--- config.mk ---
export PLATFORM = asap7
export DESIGN_NAME = reg_bank_arbiter
export DESIGN_NICKNAME = d
export VERILOG_FILES = /design/src/rtl/reg_bank_arbiter.sv
export SDC_FILE = /design/constraint.sdc
export NUM_CORES = 1
export LEC_CHECK = 0
export BUFFER_PORTS_ARGS = -buffer_cell BUFx2_ASAP7_75t_R
export CAP_MARGIN = 20
export CORE_AREA = 1 1 13.9 16.6
export CORNER = BC
export CTS_BUF_LIST = BUFx2_ASAP7_75t_R
export CTS_CLUSTER_DIAMETER = 50
export DETAILED_ROUTE_END_ITERATION = 12
export DIE_AREA = 0 0 14.9 17.6
export HOLD_SLACK_MARGIN = 8.0
export PLACE_DENSITY = 0.82
export SYNTH_ARGS = -nofsm -noshare
export SYNTH_HDL_FRONTEND = slang
export SYNTH_SLANG_ARGS = --single-unit
--- constraint.sdc ---
# times in ps, capacitances in fF
create_clock -name clk -period 230 [get_ports clk]
set_input_delay 11.5 -clock clk [delete_from_list [all_inputs] [get_ports clk]]
set_output_delay 11.5 -clock clk [all_outputs]
set_load 0.5 [all_outputs]
--- src/rtl/reg_bank_arbiter.sv ---
// Two-requester round-robin arbiter in front of a bank of load-enabled registers.
// Define REG_BANK_ARBITER_R0_ZERO_EN to hardwire word 0 to zero.
module reg_bank_arbiter #(
  parameter int WIDTH = 16,
  parameter int AW    = 3
) (
  input  logic             clk,
  input  logic             rst_n,
  input  logic             req0,
  input  logic             req1,
  input  logic             we0,
  input  logic             we1,
  input  logic [AW-1:0]    addr0,
  input  logic [AW-1:0]    addr1,
  input  logic [WIDTH-1:0] wdata0,
  input  logic [WIDTH-1:0] wdata1,
  output logic             gnt0,
  output logic             gnt1,
  output logic             ack0,
  output logic             ack1,
  output logic [WIDTH-1:0] rdata,
  output logic             busy
);

  localparam int DEPTH = 2 ** AW;

  typedef enum logic [1:0] {
    S_IDLE    = 2'd0,
    S_ACCESS  = 2'd1,
    S_RELEASE = 2'd2
  } state_t;

  state_t           r_state;
  state_t           w_next_state;

  logic             r_last;
  logic             r_win;
  logic             r_we;
  logic [AW-1:0]    r_addr;
  logic [WIDTH-1:0] r_wdata;
  logic [WIDTH-1:0] r_rdata;
  logic [WIDTH-1:0] r_mem [DEPTH];

  logic             r_gnt0;
  logic             r_gnt1;
  logic             r_ack0;
  logic             r_ack1;
  logic             r_busy;

  logic             w_win;
  logic             w_start;
  logic             w_gnt0_d;
  logic             w_gnt1_d;
  logic             w_ack0_d;
  logic             w_ack1_d;
  logic             w_busy_d;
  logic [DEPTH-1:0] w_load_en;
  logic [WIDTH-1:0] w_rd_word;

  // Round-robin: a lone request wins; on a tie the side not served last wins.
  always_comb begin
    if (req0 && req1) begin
      w_win = ~r_last;
    end else begin
      w_win = req1;
    end
  end

  assign w_start = (r_state == S_IDLE) && (req0 || req1);

  // NOTE: every signal written here gets a default first, so no path leaves it
  // unassigned and no latch is inferred.
  always_comb begin
    w_next_state = r_state;
    w_gnt0_d     = 1'b0;
    w_gnt1_d     = 1'b0;
    w_ack0_d     = 1'b0;
    w_ack1_d     = 1'b0;
    unique case (r_state)
      S_IDLE: begin
        if (w_start) begin
          w_next_state = S_ACCESS;
          w_gnt0_d     = ~w_win;
          w_gnt1_d     = w_win;
        end
      end
      S_ACCESS: begin
        w_next_state = S_RELEASE;
        w_ack0_d     = ~r_win;
        w_ack1_d     = r_win;
      end
      S_RELEASE: begin
        w_next_state = S_IDLE;
      end
      default: begin
        w_next_state = S_IDLE;
      end
    endcase
    w_busy_d = (w_next_state != S_IDLE);
  end

  // NOTE: sequential state uses non-blocking assignments so every register
  // samples pre-edge values regardless of statement order.
  always_ff @(posedge clk) begin
    if (!rst_n) begin
      r_state <= S_IDLE;
      r_gnt0  <= 1'b0;
      r_gnt1  <= 1'b0;
      r_ack0  <= 1'b0;
      r_ack1  <= 1'b0;
      r_busy  <= 1'b0;
    end else begin
      r_state <= w_next_state;
      r_gnt0  <= w_gnt0_d;
      r_gnt1  <= w_gnt1_d;
      r_ack0  <= w_ack0_d;
      r_ack1  <= w_ack1_d;
      r_busy  <= w_busy_d;
    end
  end

  // Request capture, served-last pointer and read-data register.
  always_ff @(posedge clk) begin
    if (!rst_n) begin
      r_last  <= 1'b1;
      r_win   <= 1'b0;
      r_we    <= 1'b0;
      r_addr  <= '0;
      r_wdata <= '0;
      r_rdata <= '0;
    end else begin
      if (w_start) begin
        r_win   <= w_win;
        r_we    <= w_win ? we1 : we0;
        r_addr  <= w_win ? addr1 : addr0;
        r_wdata <= w_win ? wdata1 : wdata0;
      end
      if (r_state == S_ACCESS) begin
        r_last <= r_win;
        if (!r_we) begin
          r_rdata <= w_rd_word;
        end
      end
    end
  end

  always_comb begin
    w_load_en = '0;
    if ((r_state == S_ACCESS) && r_we) begin
      w_load_en[r_addr] = 1'b1;
    end
`ifdef REG_BANK_ARBITER_R0_ZERO_EN
    w_load_en[0] = 1'b0;
`endif
  end

`ifdef REG_BANK_ARBITER_R0_ZERO_EN
  assign w_rd_word = (r_addr == '0) ? '0 : r_mem[r_addr];
`else
  assign w_rd_word = r_mem[r_addr];
`endif

  // NOTE: the bank must read back as zero after reset, so every word is cleared
  // explicitly; this is a register file, not a RAM macro.
  always_ff @(posedge clk) begin
    for (int i = 0; i < DEPTH; i++) begin
      if (!rst_n) begin
        r_mem[i] <= '0;
      end else if (w_load_en[i]) begin
        r_mem[i] <= r_wdata;
      end
    end
  end

  assign gnt0  = r_gnt0;
  assign gnt1  = r_gnt1;
  assign ack0  = r_ack0;
  assign ack1  = r_ack1;
  assign busy  = r_busy;
  assign rdata = r_rdata;

endmodule

**After elaboration in Yosys (flattened, before gate mapping)**

Memory sizes are Yosys's and may differ from the RTL's. A register that Yosys moved wholly into a read port is not among the register bits.
Cells that the tools add are included.

- Latch bits: 0
- Bits in read-only memories: 0
- Word-level logic and storage cells: 80
- Output and inout port bits: 21
- Register bits after elaboration: 29
- Bits of input ports: 44
- Memories kept: 1
- RAM bits: 128

Memory list:

| memory | words | width | rd ports | clocked after memory_dff | write ports | RTL line | text |
|---|---|---|---|---|---|---|---|
| r_mem | 8 | 16 | 1 | 1 | 8 | 42 | `logic [WIDTH-1:0] r_mem [DEPTH];` |

- Shift operators: 0
- $lt $le $gt $ge: 2
- Multiplexer cells: 42
- Bitwise gates (word level): 12
- $mul: 0
- Add/subtract/negate cells: 0
- Reduce and logical (&&, ||, !) cells: 11
- Div/mod/pow operators: 0
- Eq/ne operators: 1

Operators with widths:

| kind | number |
|---|---|
| $mux W16 | 9 |
| $mux W1 | 28 |
| $mux W8 | 1 |
| $or A1 B1 Y1 | 8 |
| $logic_and A1 B1 Y1 | 4 |
| $lt A3 B4 Y1 const B | 1 |
| $not A1 Y1 | 4 |
| $pmux W2 S2 | 1 |
| $reduce_and A2 Y1 | 2 |
| $demux W1 S3 | 1 |
| $ge A3 B1 Y1 const B | 1 |
| $mux W3 | 1 |
| $reduce_and A3 Y1 | 1 |
| $eq A2 B1 Y1 const B | 1 |
| $logic_not A2 Y1 | 1 |
| $mux W2 | 1 |
| $reduce_bool A2 Y1 | 1 |
| $logic_not A1 Y1 | 1 |
| $logic_or A1 B1 Y1 | 1 |

**Logic depth before layout (Yosys ltp)**

Gate-level depths: netlist of run 1.

- Word-level depth: 9
- Mapped depth: 7
- Mapped depth without buffers: 4

**Worst setup path before layout of run 1**

Ideal clock, no wire load.

- Kind: register to register
- Start: register r_state[1]
- End: memory r_mem[2][10]
- Required time: 214.8 ps
- Cell stages (with the launch flop): 7
- Path slack: 45.1 ps
- Clock period less this slack: 184.9 ps
- Data arrival time: 169.8 ps
- Setup time: 15.2 ps
- Buffers on the path: 2
- Cell sequence: DFFHQNx1 -> INVx2 -> OR4x1 -> BUFx3 -> NOR2x1 -> BUFx3 -> OA211x2

RTL lines:

| item | RTL line | text |
|---|---|---|
| start, declared | 33 | `state_t r_state;` |
| start signal, assigned | 113 | `r_state <= w_next_state;` |
| end, declared | 42 |  |

==> summary.md, run 1 <==
| Metric | Value |
|---|---|
| Gp weighted congestion | between 0.5 and 0.6 |
| Commonest non-fill, non-tap cell in the layout | OA211x2 |
| Number of cell rows | 57 |
| DP Cell Count | between 1000 and 1500 |
| Reg-to-Reg End | rdata[7]$_SDFFE_PN0P_ |
| All-layer global routing usage | between 10% and 20% |
| Die height | around 18 µm |
| Total global routing overflow | 0 |
| Synth Flop Type | DFFHQNx1 |
| Critical Path Fanout Max | 58 |
| Setup crit start | r_addr[0]$_SDFFE_PN0P_ |
| Num Clock Sinks | approximately 170 |
| First-pass DRT Iterations | 4 |
| DIE WIDTH | around 15 µm |
| Final Hold Fails | 0 |
| Clock Pin Slew Worst Setup and Hold Paths | 35 ps |
| Power Density | 16800 nW/µm² |
| RSZ-0062 raised after global routing | false |
| Worst Skew | between 6 and 7 ps |
| Leakage | approximately 90 nW |
| IO Count | between 60 and 70 |
| Vias per cell | roughly 7.6 |
| Setup TNS | 0 ps |
| Avg Cell Area, Syn | 0.129 µm² |
| DR WL M3 | between 1000 and 1500 µm |
| Outcome | finished clean |
| M4 WL | just under 300 µm |
| Initial DRC count | between 300 and 400 |
| H-tree Lvls | 4 |
| YS warnings | 1 |
| Startpoint types | register |
| Register-to-Register Setup Slack | just under 7 ps |
| Detail Route Antenna Nets | 0 |
| WL/cell | 2.09 µm |
| Worst setup margin | a little under 7 ps |
| Yosys reg bits | about 170 |
| Initial Utilization | 60.8% |
| Post-route M2 wirelength | 907 µm |
| Worst-Margin Slew | ~230 ps |
| First-pass GRT wire length | slightly below 4000 µm |
| CTS Root Buffer Type | BUFx2 |
| CP Capture Type | register |
| Die area | approximately 260 µm² |
| Leading area contributor after synthesis | DFFHQNx1 |
| Largest net degree at the start of global routing | 133 |
| Port Buffers | 64 |
| Post-CTS setup buffer count | 0 |
| Ant diodes | 0 |
| DP Wirelength | roughly 1500 µm |
| Layout Area Growth over Synthesis | 11.0% |
| Clk buf depth | 2 |
| Post-Synthesis Cells | 930 |
| Worst skew pair latency | about 64 ps |
| Routed wire length | between 2000 and 2500 µm |
| Synth top area cells | DFFHQNx1 42%, OA211x2 18%, NAND2x1 11%, AO21x1 5.0%, INVx1 3.9% |
| Vias in the first global route | around 7900 |
| HP Class | in2reg |
| Placement Setup Slack | just under 30 ps |
| Seq/Total Area, Yosys | 42.0% |
| CP Data Required Time | approximately 290 ps |
| Syn nets | a little under 1000 |
| Synth Cell Area | 120 µm² |
| Final setup viols | 0 |
| Synth unique cells | 25 |
| Setup crit end | rdata[7]$_SDFFE_PN0P_ |
| Max-slew headroom | slightly below 30% |
| Total of max-cap violations | 0 |
| Fin cells | 1172 |
| DRC viols | 0 |
| Fin crit period | about 220 ps |
| Hold Buf Count CTS | between 80 and 90 |
| Max-slew violation count | 0 |
| Core area | 198 µm² |
| Final net count | 1089 |
| Synth top area share | about two fifths |
| Critical path type | reg2reg |
| Most frequent cells in the layout | 186 x OA211x2, 172 x DFFHQNx1, 169 x BUFx2, 153 x NAND2x1, 107 x INVx1 |
| Cts repair resizes | 0 |
| Worst EP arrival | about 280 ps |
| Share of layout cells above drive strength 1 | a little over two fifths |
| CTS buffer count | 17 |
| Layout Utilization | 67.4% |
| Async SR Flop Fraction | 0% |
| Worst reg2reg path startpoint | r_addr[0]$_SDFFE_PN0P_ |
| R2R depth | 5 |
| CTS tree | done |
| Final period util | 97.0% |
| Via count | 8880 |
| Fmax | around 4.5 GHz |
| Worst vdd ir | about 4.9 mV |
[through the flow]
stage | power, mW | hold WS, ps | area [µm²]
3_3_place_gp | 1.64 | 45.6 | 124
5_1_grt | 2.29 | 8.53 | 133
3_5_place_dp | 1.65 | 45.9 | 124
4_1_cts | 2.23 | 8.68 | 133
2_1_floorplan | 1.58 | 15.1 | 120
6_report | 2.24 | 13.2 | 133
[power by group]
group	switching [mW]	leakage, nW	internal [mW]
Sequential	0.0492	28.4	1.19
Combinational	0.218	58.4	0.196
Clock	0.432	1.69	0.153
[cell families (layout without fill, tap and decap cells)]
group                  count (synthesis)  after routing  share of synthesized area [%]
and+or+nand+nor                      257            257                           19.2
AOI/OAI and AO/OA                    308            308                           28.8
buffers and inverters                192            320                           10.0
DFF                                  173            173                           42.0
[cells in the mapped netlist, types with 7 or more instances]
master / count
OAI21x1: 19
AO21x1: 69
NAND2x1: 153
AO222x2: 16
AND2x2: 7
OA211x2: 186
BUFx2: 50
OA21x2: 18
BUFx3: 23
DFFHQNx1: 173
NOR2x1: 35
OR2x2: 17
OR3x1: 33
INVx1: 107
[cell type report]
class,instances,area (µm²)
Fill cell,992,64.4
Timing Repair Buffer,179,14.3
Tap cell,114,3.32
Sequential cell,173,50.5
Inverter,109,4.81
Clock inverter,13,1.37
Multi-Input combinational cell,565,57.7
Clock buffer,19,1.39
[metal layers]
metal	global-route usage (%)	part of all wire (%)	up-vias
M2	26.7	37	4760
M5	2.17	1.5	0
M6	0	0	0
M7	0	0	-
M1	-	-	3439
M4	3.33	12	54
M3	23.4	50	627
[state kept, by name, indices dropped and copies added (netlist names)]
name     flops
r_mem      128
r_wdata     16
rdata       16
r_addr       3
r_state      2
ack0         1
ack1         1
busy         1
gnt0         1
gnt1         1
r_last       1
r_we         1
r_win        1
[worst min path at each step]
stage	startpoint	end	slack [ps]	cells after the start
2_1_floorplan	rst_n	r_state[0]$_SDFF_PN0_	15	1
3_3_place_gp	r_win$_SDFFE_PN0P_	ack0$_SDFF_PN0_	46	1
3_5_place_dp	r_win$_SDFFE_PN0P_	ack0$_SDFF_PN0_	46	1
4_1_cts	rst_n	r_last$_SDFFE_PN1P_	9	5
5_1_grt	wdata1[15]	r_wdata[15]$_SDFFE_PN0P_	9	5
6_report	wdata1[15]	r_wdata[15]$_SDFFE_PN0P_	13	5
[critical path: stages, from the launching register on]
cell      delay [ps]
DFFHQNx2          62
BUFx6f            29
NOR2x1            21
AO21x1            19
AO222x2           31
OA211x2           22
(Power assumes the default switching activity.)
==> inputs of run 2 (changes only) <==
--- a/config.mk
+++ b/config.mk
@@ -13,6 +13,7 @@
 export CTS_CLUSTER_DIAMETER = 50
 export DETAILED_ROUTE_END_ITERATION = 12
 export DIE_AREA = 0 0 14.9 17.6
+export GPL_TIMING_DRIVEN = 0
 export HOLD_SLACK_MARGIN = 8.0
 export PLACE_DENSITY = 0.82
 export SYNTH_ARGS = -nofsm -noshare
==> run 2 against run 1 <==
Maximum frequency rose by 4.3%. Worst hold slack got worse by 0.63 ps. Largest power group unchanged. Register-to-register slack improved by 9 ps. Sequential power barely moved. Combinational power rose by 11%. Cell area rose by 2.6%. Count of clock-buffer cells in the layout fell by 1. Wire length rose by 20%. Final cell count rose by 4.6%. Largest cell class unchanged. Worst setup slack improved by 9.3 ps. Global-route usage rose by 2.2 points. Via count rose by 5.8%.
==> summary.md, run 2 (synthesis results as in run 1) <==
| Metric | Value |
|---|---|
| Outcome | finished clean (unchanged) |
| Fmax | 4.67 GHz (was 4.48 GHz) |
| R2R depth | 6 (was 5) |
| Min Hold Slack | 12.6 ps (was 13.2 ps) |
| CTS tree | done (unchanged) |
| DP Cell Count | 1108 (was 1054) |
| Die area | 262 µm² (unchanged) |
| Worst-Margin Slew | 62.0 ps (was 226 ps) |
| Power Density | 16300 nW/µm² (was 16800 nW/µm²) |
| Hold Path Cell Cnt | 5 (unchanged) |
| Final net count | 1146 (was 1089) |
| IO Count | 65 (unchanged) |
| Worst skew pair latency | 64 ps (about the same) |
| Total of max-cap violations | 0 (unchanged) |
| CP Capture Type | register (unchanged) |
| Setup crit start | r_state[1]$_SDFF_PN0_ (was r_addr[0]$_SDFFE_PN0P_) |
| CTS Root Buffer Type | BUFx2 (unchanged) |
| Critical path type | reg2reg (unchanged) |
| CP delay by family, top | buffers and inverters (was compound AO/OA/AOI/OAI gates) |
| Gp weighted congestion | 0.601 (was 0.535) |
| Internal | 1.54 mW (about the same) |
| Via count | 9396 (was 8880) |
| DIE WIDTH | 14.9 µm (unchanged) |
| Fin crit period | 214 ps (was 223 ps) |
| Final Hold Fails | 0 (unchanged) |
| Fin cells | 1226 (was 1172) |
| First-pass GRT wire length | 4450 µm (was 3890 µm) |
| Commonest non-fill, non-tap cell in the layout | BUFx2 (was OA211x2) |
| Peak per-stage delay on the critical path | 60 ps (was 62 ps) |
| Leakage | 92.1 nW (was 88.5 nW) |
| All-layer global routing usage | 13.7% (was 11.5%) |
| Worst-path cell chain | INVx2, OR4x1, BUFx3, NOR2x1, BUFx3, OA211x2 (was BUFx6f, NOR2x1, AO21x1, AO222x2, OA211x2) |
| Die height | 17.6 µm (unchanged) |
| Final setup viols | 0 (unchanged) |
| Register with the most flip-flops | r_mem (unchanged) |
| H-tree Lvls | 4 (unchanged) |
| CTS buffer count | 17 (unchanged) |
| Register-to-Register Setup Slack | 16 ps (was 7 ps) |
| Worst Skew | 5.60 ps (was 6.08 ps) |
| Switching pwr | 0.699 mW (about the same) |
| RSZ-0062 raised after global routing | false (unchanged) |
| DRC viols | 0 (unchanged) |
| DP Wirelength | 2110 µm (was 1500 µm) |
| Clock Pin Slew Worst Setup and Hold Paths | 32 ps (was 35 ps) |
| Max reg flops | 128 (unchanged) |
| Max-slew headroom | 80.6% (was 29.2%) |
| Worst hold start | rst_n (was wdata1[15]) |
| Initial DRC count | 265 (was 349) |
| Worst EP arrival | 268 ps (was 283 ps) |
| Setup TNS | 0 ps (unchanged) |
| Largest net degree at the start of global routing | 17 (was 133) |
| First-pass DRT Iterations | 6 (was 4) |
| Ant diodes | 0 (unchanged) |
| Total global routing overflow | 0 (unchanged) |
| Most frequent cells in the layout | 221 x BUFx2, 186 x OA211x2, 173 x DFFHQNx1, 153 x NAND2x1, 107 x INVx1 (was 186 x OA211x2, 172 x DFFHQNx1, 169 x BUFx2, 153 x NAND2x1, 107 x INVx1) |
| Cts repair resizes | 0 (unchanged) |
| Number of cell rows | 57 (unchanged) |
| Worst vdd ir | 4.91 mV (was 4.92 mV) |
| Startpoint types | register (unchanged) |
| Layout Area Growth over Synthesis | 13.9% (was 11.0%) |
| Most frequent CP cell | BUFx3 |
| Share of layout cells above drive strength 1 | 46.3% (was 43.7%) |
| Vias per cell | 7.66 (was 7.58) |
| Worst reg2reg path startpoint | r_state[1]$_SDFF_PN0_ (was r_addr[0]$_SDFFE_PN0P_) |
| FILL cells | 981 (was 992) |
| Finished Cell Area | 137 µm² (was 133 µm²) |
| Max-slew violation count | 0 (unchanged) |
| Combinational share of power | 20.6% (was 18.5%) |
| Clk buf depth | 2 (unchanged) |
| Flop pwr share | 55.1% (was 55.3%) |
| Core area | 198 µm² (unchanged) |
| Area of placed instances | 128 µm² (was 124 µm²) |
| WL/cell | 2.39 µm (was 2.09 µm) |
| Worst path slowest cell | DFFHQNx1 (was DFFHQNx2) |
| CP Data Required Time | 284 ps (was 290 ps) |
| Worst path bufs/invs | 3 (was 1) |
| Clk pwr share | 24.3% (was 26.1%) |
| Detail Route Antenna Nets | 0 (unchanged) |
| Reg-to-Reg End | r_mem[2][5]$_SDFFCE_PN0P_ (was rdata[7]$_SDFFE_PN0P_) |
| Sw frac | 31.3% (about the same) |
| Vias in the first global route | 8350 (was 7899) |
| HP Class | in2reg (unchanged) |
| Final period util | 93.0% (was 97.0%) |
| Hold endpoint | r_state[1]$_SDFF_PN0_ (was r_wdata[15]$_SDFFE_PN0P_) |
| Port Buffers | 64 (unchanged) |
| Num Clock Sinks | 173 (unchanged) |
| Critical Path Fanout Max | 10 (was 58) |
| Routed wire length | 2930 µm (was 2450 µm) |
| Initial Utilization | 60.8% (unchanged) |
-- run 2: cell types whose count changed in the layout (fill, tap and decap cells not counted), sizes merged --
cell | before | now
BUF | 198 | 254
CKINVDC | 1 | 0
INV | 121 | 120
-- run 2: worst max-delay path by stage --
stage	cells after the start	to	slack [ps]
global route	6	r_mem[2][5]$_SDFFCE_PN0P_	13
global placement	6	r_mem[2][8]$_SDFFCE_PN0P_	24
floorplan	6	r_mem[2][10]$_SDFFCE_PN0P_	45
CTS	6	r_mem[2][9]$_SDFFCE_PN0P_	21
detailed placement	6	r_mem[2][7]$_SDFFCE_PN0P_	23
finish	6	r_mem[2][5]$_SDFFCE_PN0P_	16
-- run 2: per-stage QoR --
step                      util (%)  power (mW)  worst slack (ps)
after global routing          69.2        2.28              12.5
after global placement        64.8        1.68              23.9
after detailed placement      64.8        1.68              22.6
final                         69.2        2.24              16.1
after CTS                     69.2        2.22              20.7
after floorplan                  -        1.58              45.1
-- run 2: timing repair --
action,4_1_cts,5_1_grt
endpoints found under the hold margin,54,0
hold buffers,89,0
setup buffers,0,0
-- run 2: worst register-to-register path: cells and delay by family, from the launching register on --
kind                   cells  stage delay [ps]
flip-flops                 1               60
AND/OR/NAND/NOR            2               58
AO/OA/AOI/OAI              1               22
buffers and inverters      3               65
-- run 2: cell type report --
class	instances	area [µm²]	share of cell area (%)
plain buffers	83	7.26	5.30
clock buffers	18	1.31	0.958
multi-input cells	565	57.7	42.1
repair buffers	153	11.2	8.15
inverters	109	4.81	3.51
flip-flops and latches	173	50.4	36.8
well taps	114	3.32	2.43
clock inverters	11	0.904	0.660
-- run 2: power groups by stage --
stage	logic, mW	registers, mW	clock network, mW
floorplan	0.314	1.27	0
CTS	0.452	1.23	0.540
detailed placement	0.403	1.28	0
global placement	0.403	1.27	0
global route	0.475	1.23	0.571
finish	0.460	1.23	0.544
-- run 2: layer usage --
layer / wire length, µm / global-route usage (%)
M7: 0 / 0
M2: 983 / 29.5
M4: 364 / 3.88
M5: 95 / 3.60
M6: 0 / 0
M3: 1490 / 29.4
==> inputs of run 3 (changes only) <==
--- a/config.mk
+++ b/config.mk
@@ -7,15 +7,14 @@
 export LEC_CHECK = 0
 export BUFFER_PORTS_ARGS = -buffer_cell BUFx2_ASAP7_75t_R
 export CAP_MARGIN = 20
-export CORE_AREA = 1 1 13.9 16.6
+export CORE_AREA = 1 1 21.2 25.4
 export CORNER = BC
 export CTS_BUF_LIST = BUFx2_ASAP7_75t_R
 export CTS_CLUSTER_DIAMETER = 50
 export DETAILED_ROUTE_END_ITERATION = 12
-export DIE_AREA = 0 0 14.9 17.6
+export DIE_AREA = 0 0 22.2 26.4
 export GPL_TIMING_DRIVEN = 0
 export HOLD_SLACK_MARGIN = 8.0
-export PLACE_DENSITY = 0.82
 export SYNTH_ARGS = -nofsm -noshare
 export SYNTH_HDL_FRONTEND = slang
 export SYNTH_SLANG_ARGS = --single-unit
==> run 3 against run 2 <==
Cell area grew 1.9%. Clock skew is 0.42 ps higher. Clock power is 5.5% higher.
==> summary.md, run 3 (synthesis results as in run 1) <==
| Metric | Value |
|---|---|
| Worst reg2reg path startpoint | r_state[1]$_SDFF_PN0_ (unchanged) |
| RSZ-0062 raised after global routing | false (unchanged) |
| Worst-Margin Slew | 61.0 ps (was 62.0 ps) |
| Clock Pin Slew Worst Setup and Hold Paths | 35 ps (was 32 ps) |
| Vias per cell | 6.96 (was 7.66) |
| Commonest non-fill, non-tap cell in the layout | BUFx2 (unchanged) |
| Total global routing overflow | 0 (unchanged) |
| Final setup viols | 0 (unchanged) |
| Max reg flops | 128 (unchanged) |
| CP Capture Type | register (unchanged) |
| Fin crit period | 213 ps (was 214 ps) |
| CTS Root Buffer Type | BUFx2 (unchanged) |
| Worst skew pair latency | 66 ps (was 64 ps) |
| Reg-to-Reg End | r_mem[2][10]$_SDFFCE_PN0P_ (was r_mem[2][5]$_SDFFCE_PN0P_) |
| Port Buffers | 64 (unchanged) |
| First-pass GRT wire length | 4640 µm (was 4450 µm) |
| DIE WIDTH | 22.2 µm (was 14.9 µm) |
| DRC viols | 0 (unchanged) |
| Power Density | 16300 nW/µm² (about the same) |
| Post-CTS setup buffer count | 0 (unchanged) |
| Final period util | 92.8% (was 93.0%) |
| Routed wire length | 3140 µm (was 2930 µm) |
| Fmax | 4.68 GHz (was 4.67 GHz) |
| Core area | 489 µm² (was 198 µm²) |
| Max-slew violation count | 0 (unchanged) |
| Reg area | 50.4 µm² (unchanged) |
| Overall power | 2.27 mW (was 2.24 mW) |
| Max-slew headroom | 80.9% (was 80.6%) |
| Detail Route Antenna Nets | 0 (unchanged) |
| Largest net degree at the start of global routing | 17 (unchanged) |
| CTS buffer count | 17 (unchanged) |
| Num Clock Sinks | 173 (unchanged) |
| Register-to-Register Setup Slack | 17 ps (was 16 ps) |
| All-layer global routing usage | 6.50% (was 13.7%) |
| Setup TNS | 0 ps (unchanged) |
| Initial Utilization | 24.6% (was 60.8%) |
| Worst hold start | req1 (was rst_n) |
| Total of max-cap violations | 0 (unchanged) |
| Leakage | 92.4 nW (was 92.1 nW) |
| IO Count | 65 (unchanged) |
| Finished Cell Area | 139 µm² (was 137 µm²) |
| Worst vdd ir | 3.85 mV (was 4.91 mV) |
| Final net count | 1149 (was 1146) |
| Hold endpoint | gnt0$_SDFF_PN0_ (was r_state[1]$_SDFF_PN0_) |
| WL/cell | 2.42 µm (was 2.39 µm) |
| Register with the most flip-flops | r_mem (unchanged) |
| Outcome | finished clean (unchanged) |
| CTS tree | done (unchanged) |
| Layout Area Growth over Synthesis | 16.0% (was 13.9%) |
| HP Class | in2reg (unchanged) |
| Share of layout cells above drive strength 1 | 46.6% (was 46.3%) |
| Number of cell rows | 90 (was 57) |
| First-pass DRT Iterations | 4 (was 6) |
| Critical Path Fanout Max | 10 (unchanged) |
| Initial DRC count | 194 (was 265) |
| Critical path type | reg2reg (unchanged) |
| Die height | 26.4 µm (was 17.6 µm) |
| Gp weighted congestion | 0.599 (was 0.601) |
| Clk buf depth | 2 (unchanged) |
| Final Hold Fails | 0 (unchanged) |
| H-tree Lvls | 4 (unchanged) |
| Worst Skew | 6.02 ps (was 5.60 ps) |
| Startpoint types | register (unchanged) |
| Ant diodes | 0 (unchanged) |
| Die area | 586 µm² (was 262 µm²) |
| FILL cells | 2195 (was 981) |
| Hold Path Cell Cnt | 6 (was 5) |
| DP Wirelength | 2410 µm (was 2110 µm) |
| R2R depth | 6 (unchanged) |
| Multi-input logic area | 57.7 µm² (unchanged) |
| Worst EP arrival | 269 ps (was 268 ps) |
| Vias in the first global route | 8125 (was 8350) |
| Most frequent cells in the layout | 223 x BUFx2, 186 x OA211x2, 173 x DFFHQNx1, 153 x NAND2x1, 107 x INVx1 (was 221 x BUFx2, 186 x OA211x2, 173 x DFFHQNx1, 153 x NAND2x1, 107 x INVx1) |
| CP Data Required Time | 285 ps (was 284 ps) |
| Via count | 9032 (was 9396) |
| Area of placed instances | 130 µm² (was 128 µm²) |
run 3: cell types whose count changed in the layout (fill, tap and decap cells not counted):
| cell | before | now |
|---|---|---|
| BUFx2 | 221 | 223 |
| INVx2 | 4 | 6 |
| INVx4 | 1 | 3 |
| INVx3 | 4 | 2 |
| INVx6 | 1 | 2 |
| INVx5 | 3 | 2 |
| CKINVDCx5p33 | 0 | 1 |
run 3: layout make-up:
| class | count | area share (%) |
|---|---|---|
| Clock buffer | 17 | 0.889 |
| Inverter | 109 | 3.45 |
| Multi-Input combinational cell | 565 | 41.4 |
| Tap cell | 180 | 3.76 |
| Buffer | 83 | 5.21 |
| Clock inverter | 14 | 0.993 |
| Sequential cell | 173 | 36.2 |
| Timing Repair Buffer | 156 | 8.15 |
run 3: how the worst max path moves through the flow:
stage | start | endpoint | slack, ps | cells after the start
2_1_floorplan | r_state[1]$_SDFF_PN0_ | r_mem[2][10]$_SDFFCE_PN0P_ | 45 | 6
3_3_place_gp | r_state[1]$_SDFF_PN0_ | r_mem[2][7]$_SDFFCE_PN0P_ | 24 | 6
3_5_place_dp | r_state[1]$_SDFF_PN0_ | r_mem[2][6]$_SDFFCE_PN0P_ | 24 | 6
4_1_cts | r_state[1]$_SDFF_PN0_ | r_mem[2][6]$_SDFFCE_PN0P_ | 20 | 6
5_1_grt | r_state[1]$_SDFF_PN0_ | r_mem[2][7]$_SDFFCE_PN0P_ | 11 | 6
6_report | r_state[1]$_SDFF_PN0_ | r_mem[2][10]$_SDFFCE_PN0P_ | 17 | 6
run 3: what timing repair did:
action	4_1_cts	5_1_grt
endpoints found under the hold margin	56	0
hold buffers	92	0
resized for setup	0	0
run 3: where the power goes:
part | total (mW) | switching (mW) | internal [mW] | leakage (nW)
Sequential | 1.23 | 0.0454 | 1.19 | 28.4
Clock | 0.574 | 0.433 | 0.141 | 1.60
Combinational | 0.460 | 0.247 | 0.213 | 62.5
run 3: per-stage QoR:
| step | cells | setup WS [ps] | util, % | hold slack [ps] |
|---|---|---|---|---|
| 3_5_place_dp | 1174 | 23.8 | 26.6 | 39.5 |
| 6_report | 1297 | 16.5 | 28.5 | 14.7 |
| 5_1_grt | 1297 | 10.9 | 28.5 | 11.9 |
| 3_3_place_gp | 1174 | 23.5 | 26.6 | 39.6 |
| 4_1_cts | 1297 | 19.6 | 28.5 | 12.1 |
| 2_1_floorplan | 930 | 45.1 | - | 15.1 |
run 3: routing by layer:
| layer | wire length [µm] | GRT usage (%) | vias up |
|---|---|---|---|
| M1 | - | - | 3558 |
| M2 | 1270 | 15.3 | 4917 |
| M3 | 1540 | 13.1 | 512 |
| M4 | 263 | 1.64 | 45 |
| M5 | 67 | 1.44 | 0 |
| M6 | 0 | 0 | 0 |
| M7 | 0 | 0 | - |
run 3: critical path, cell delays in order (launching register included):
cell and delay [ps]:
DFFHQNx1 60, INVx2 18, OR4x1 32, BUFx3 21
NOR2x1 22, BUFx3 25, OA211x2 21
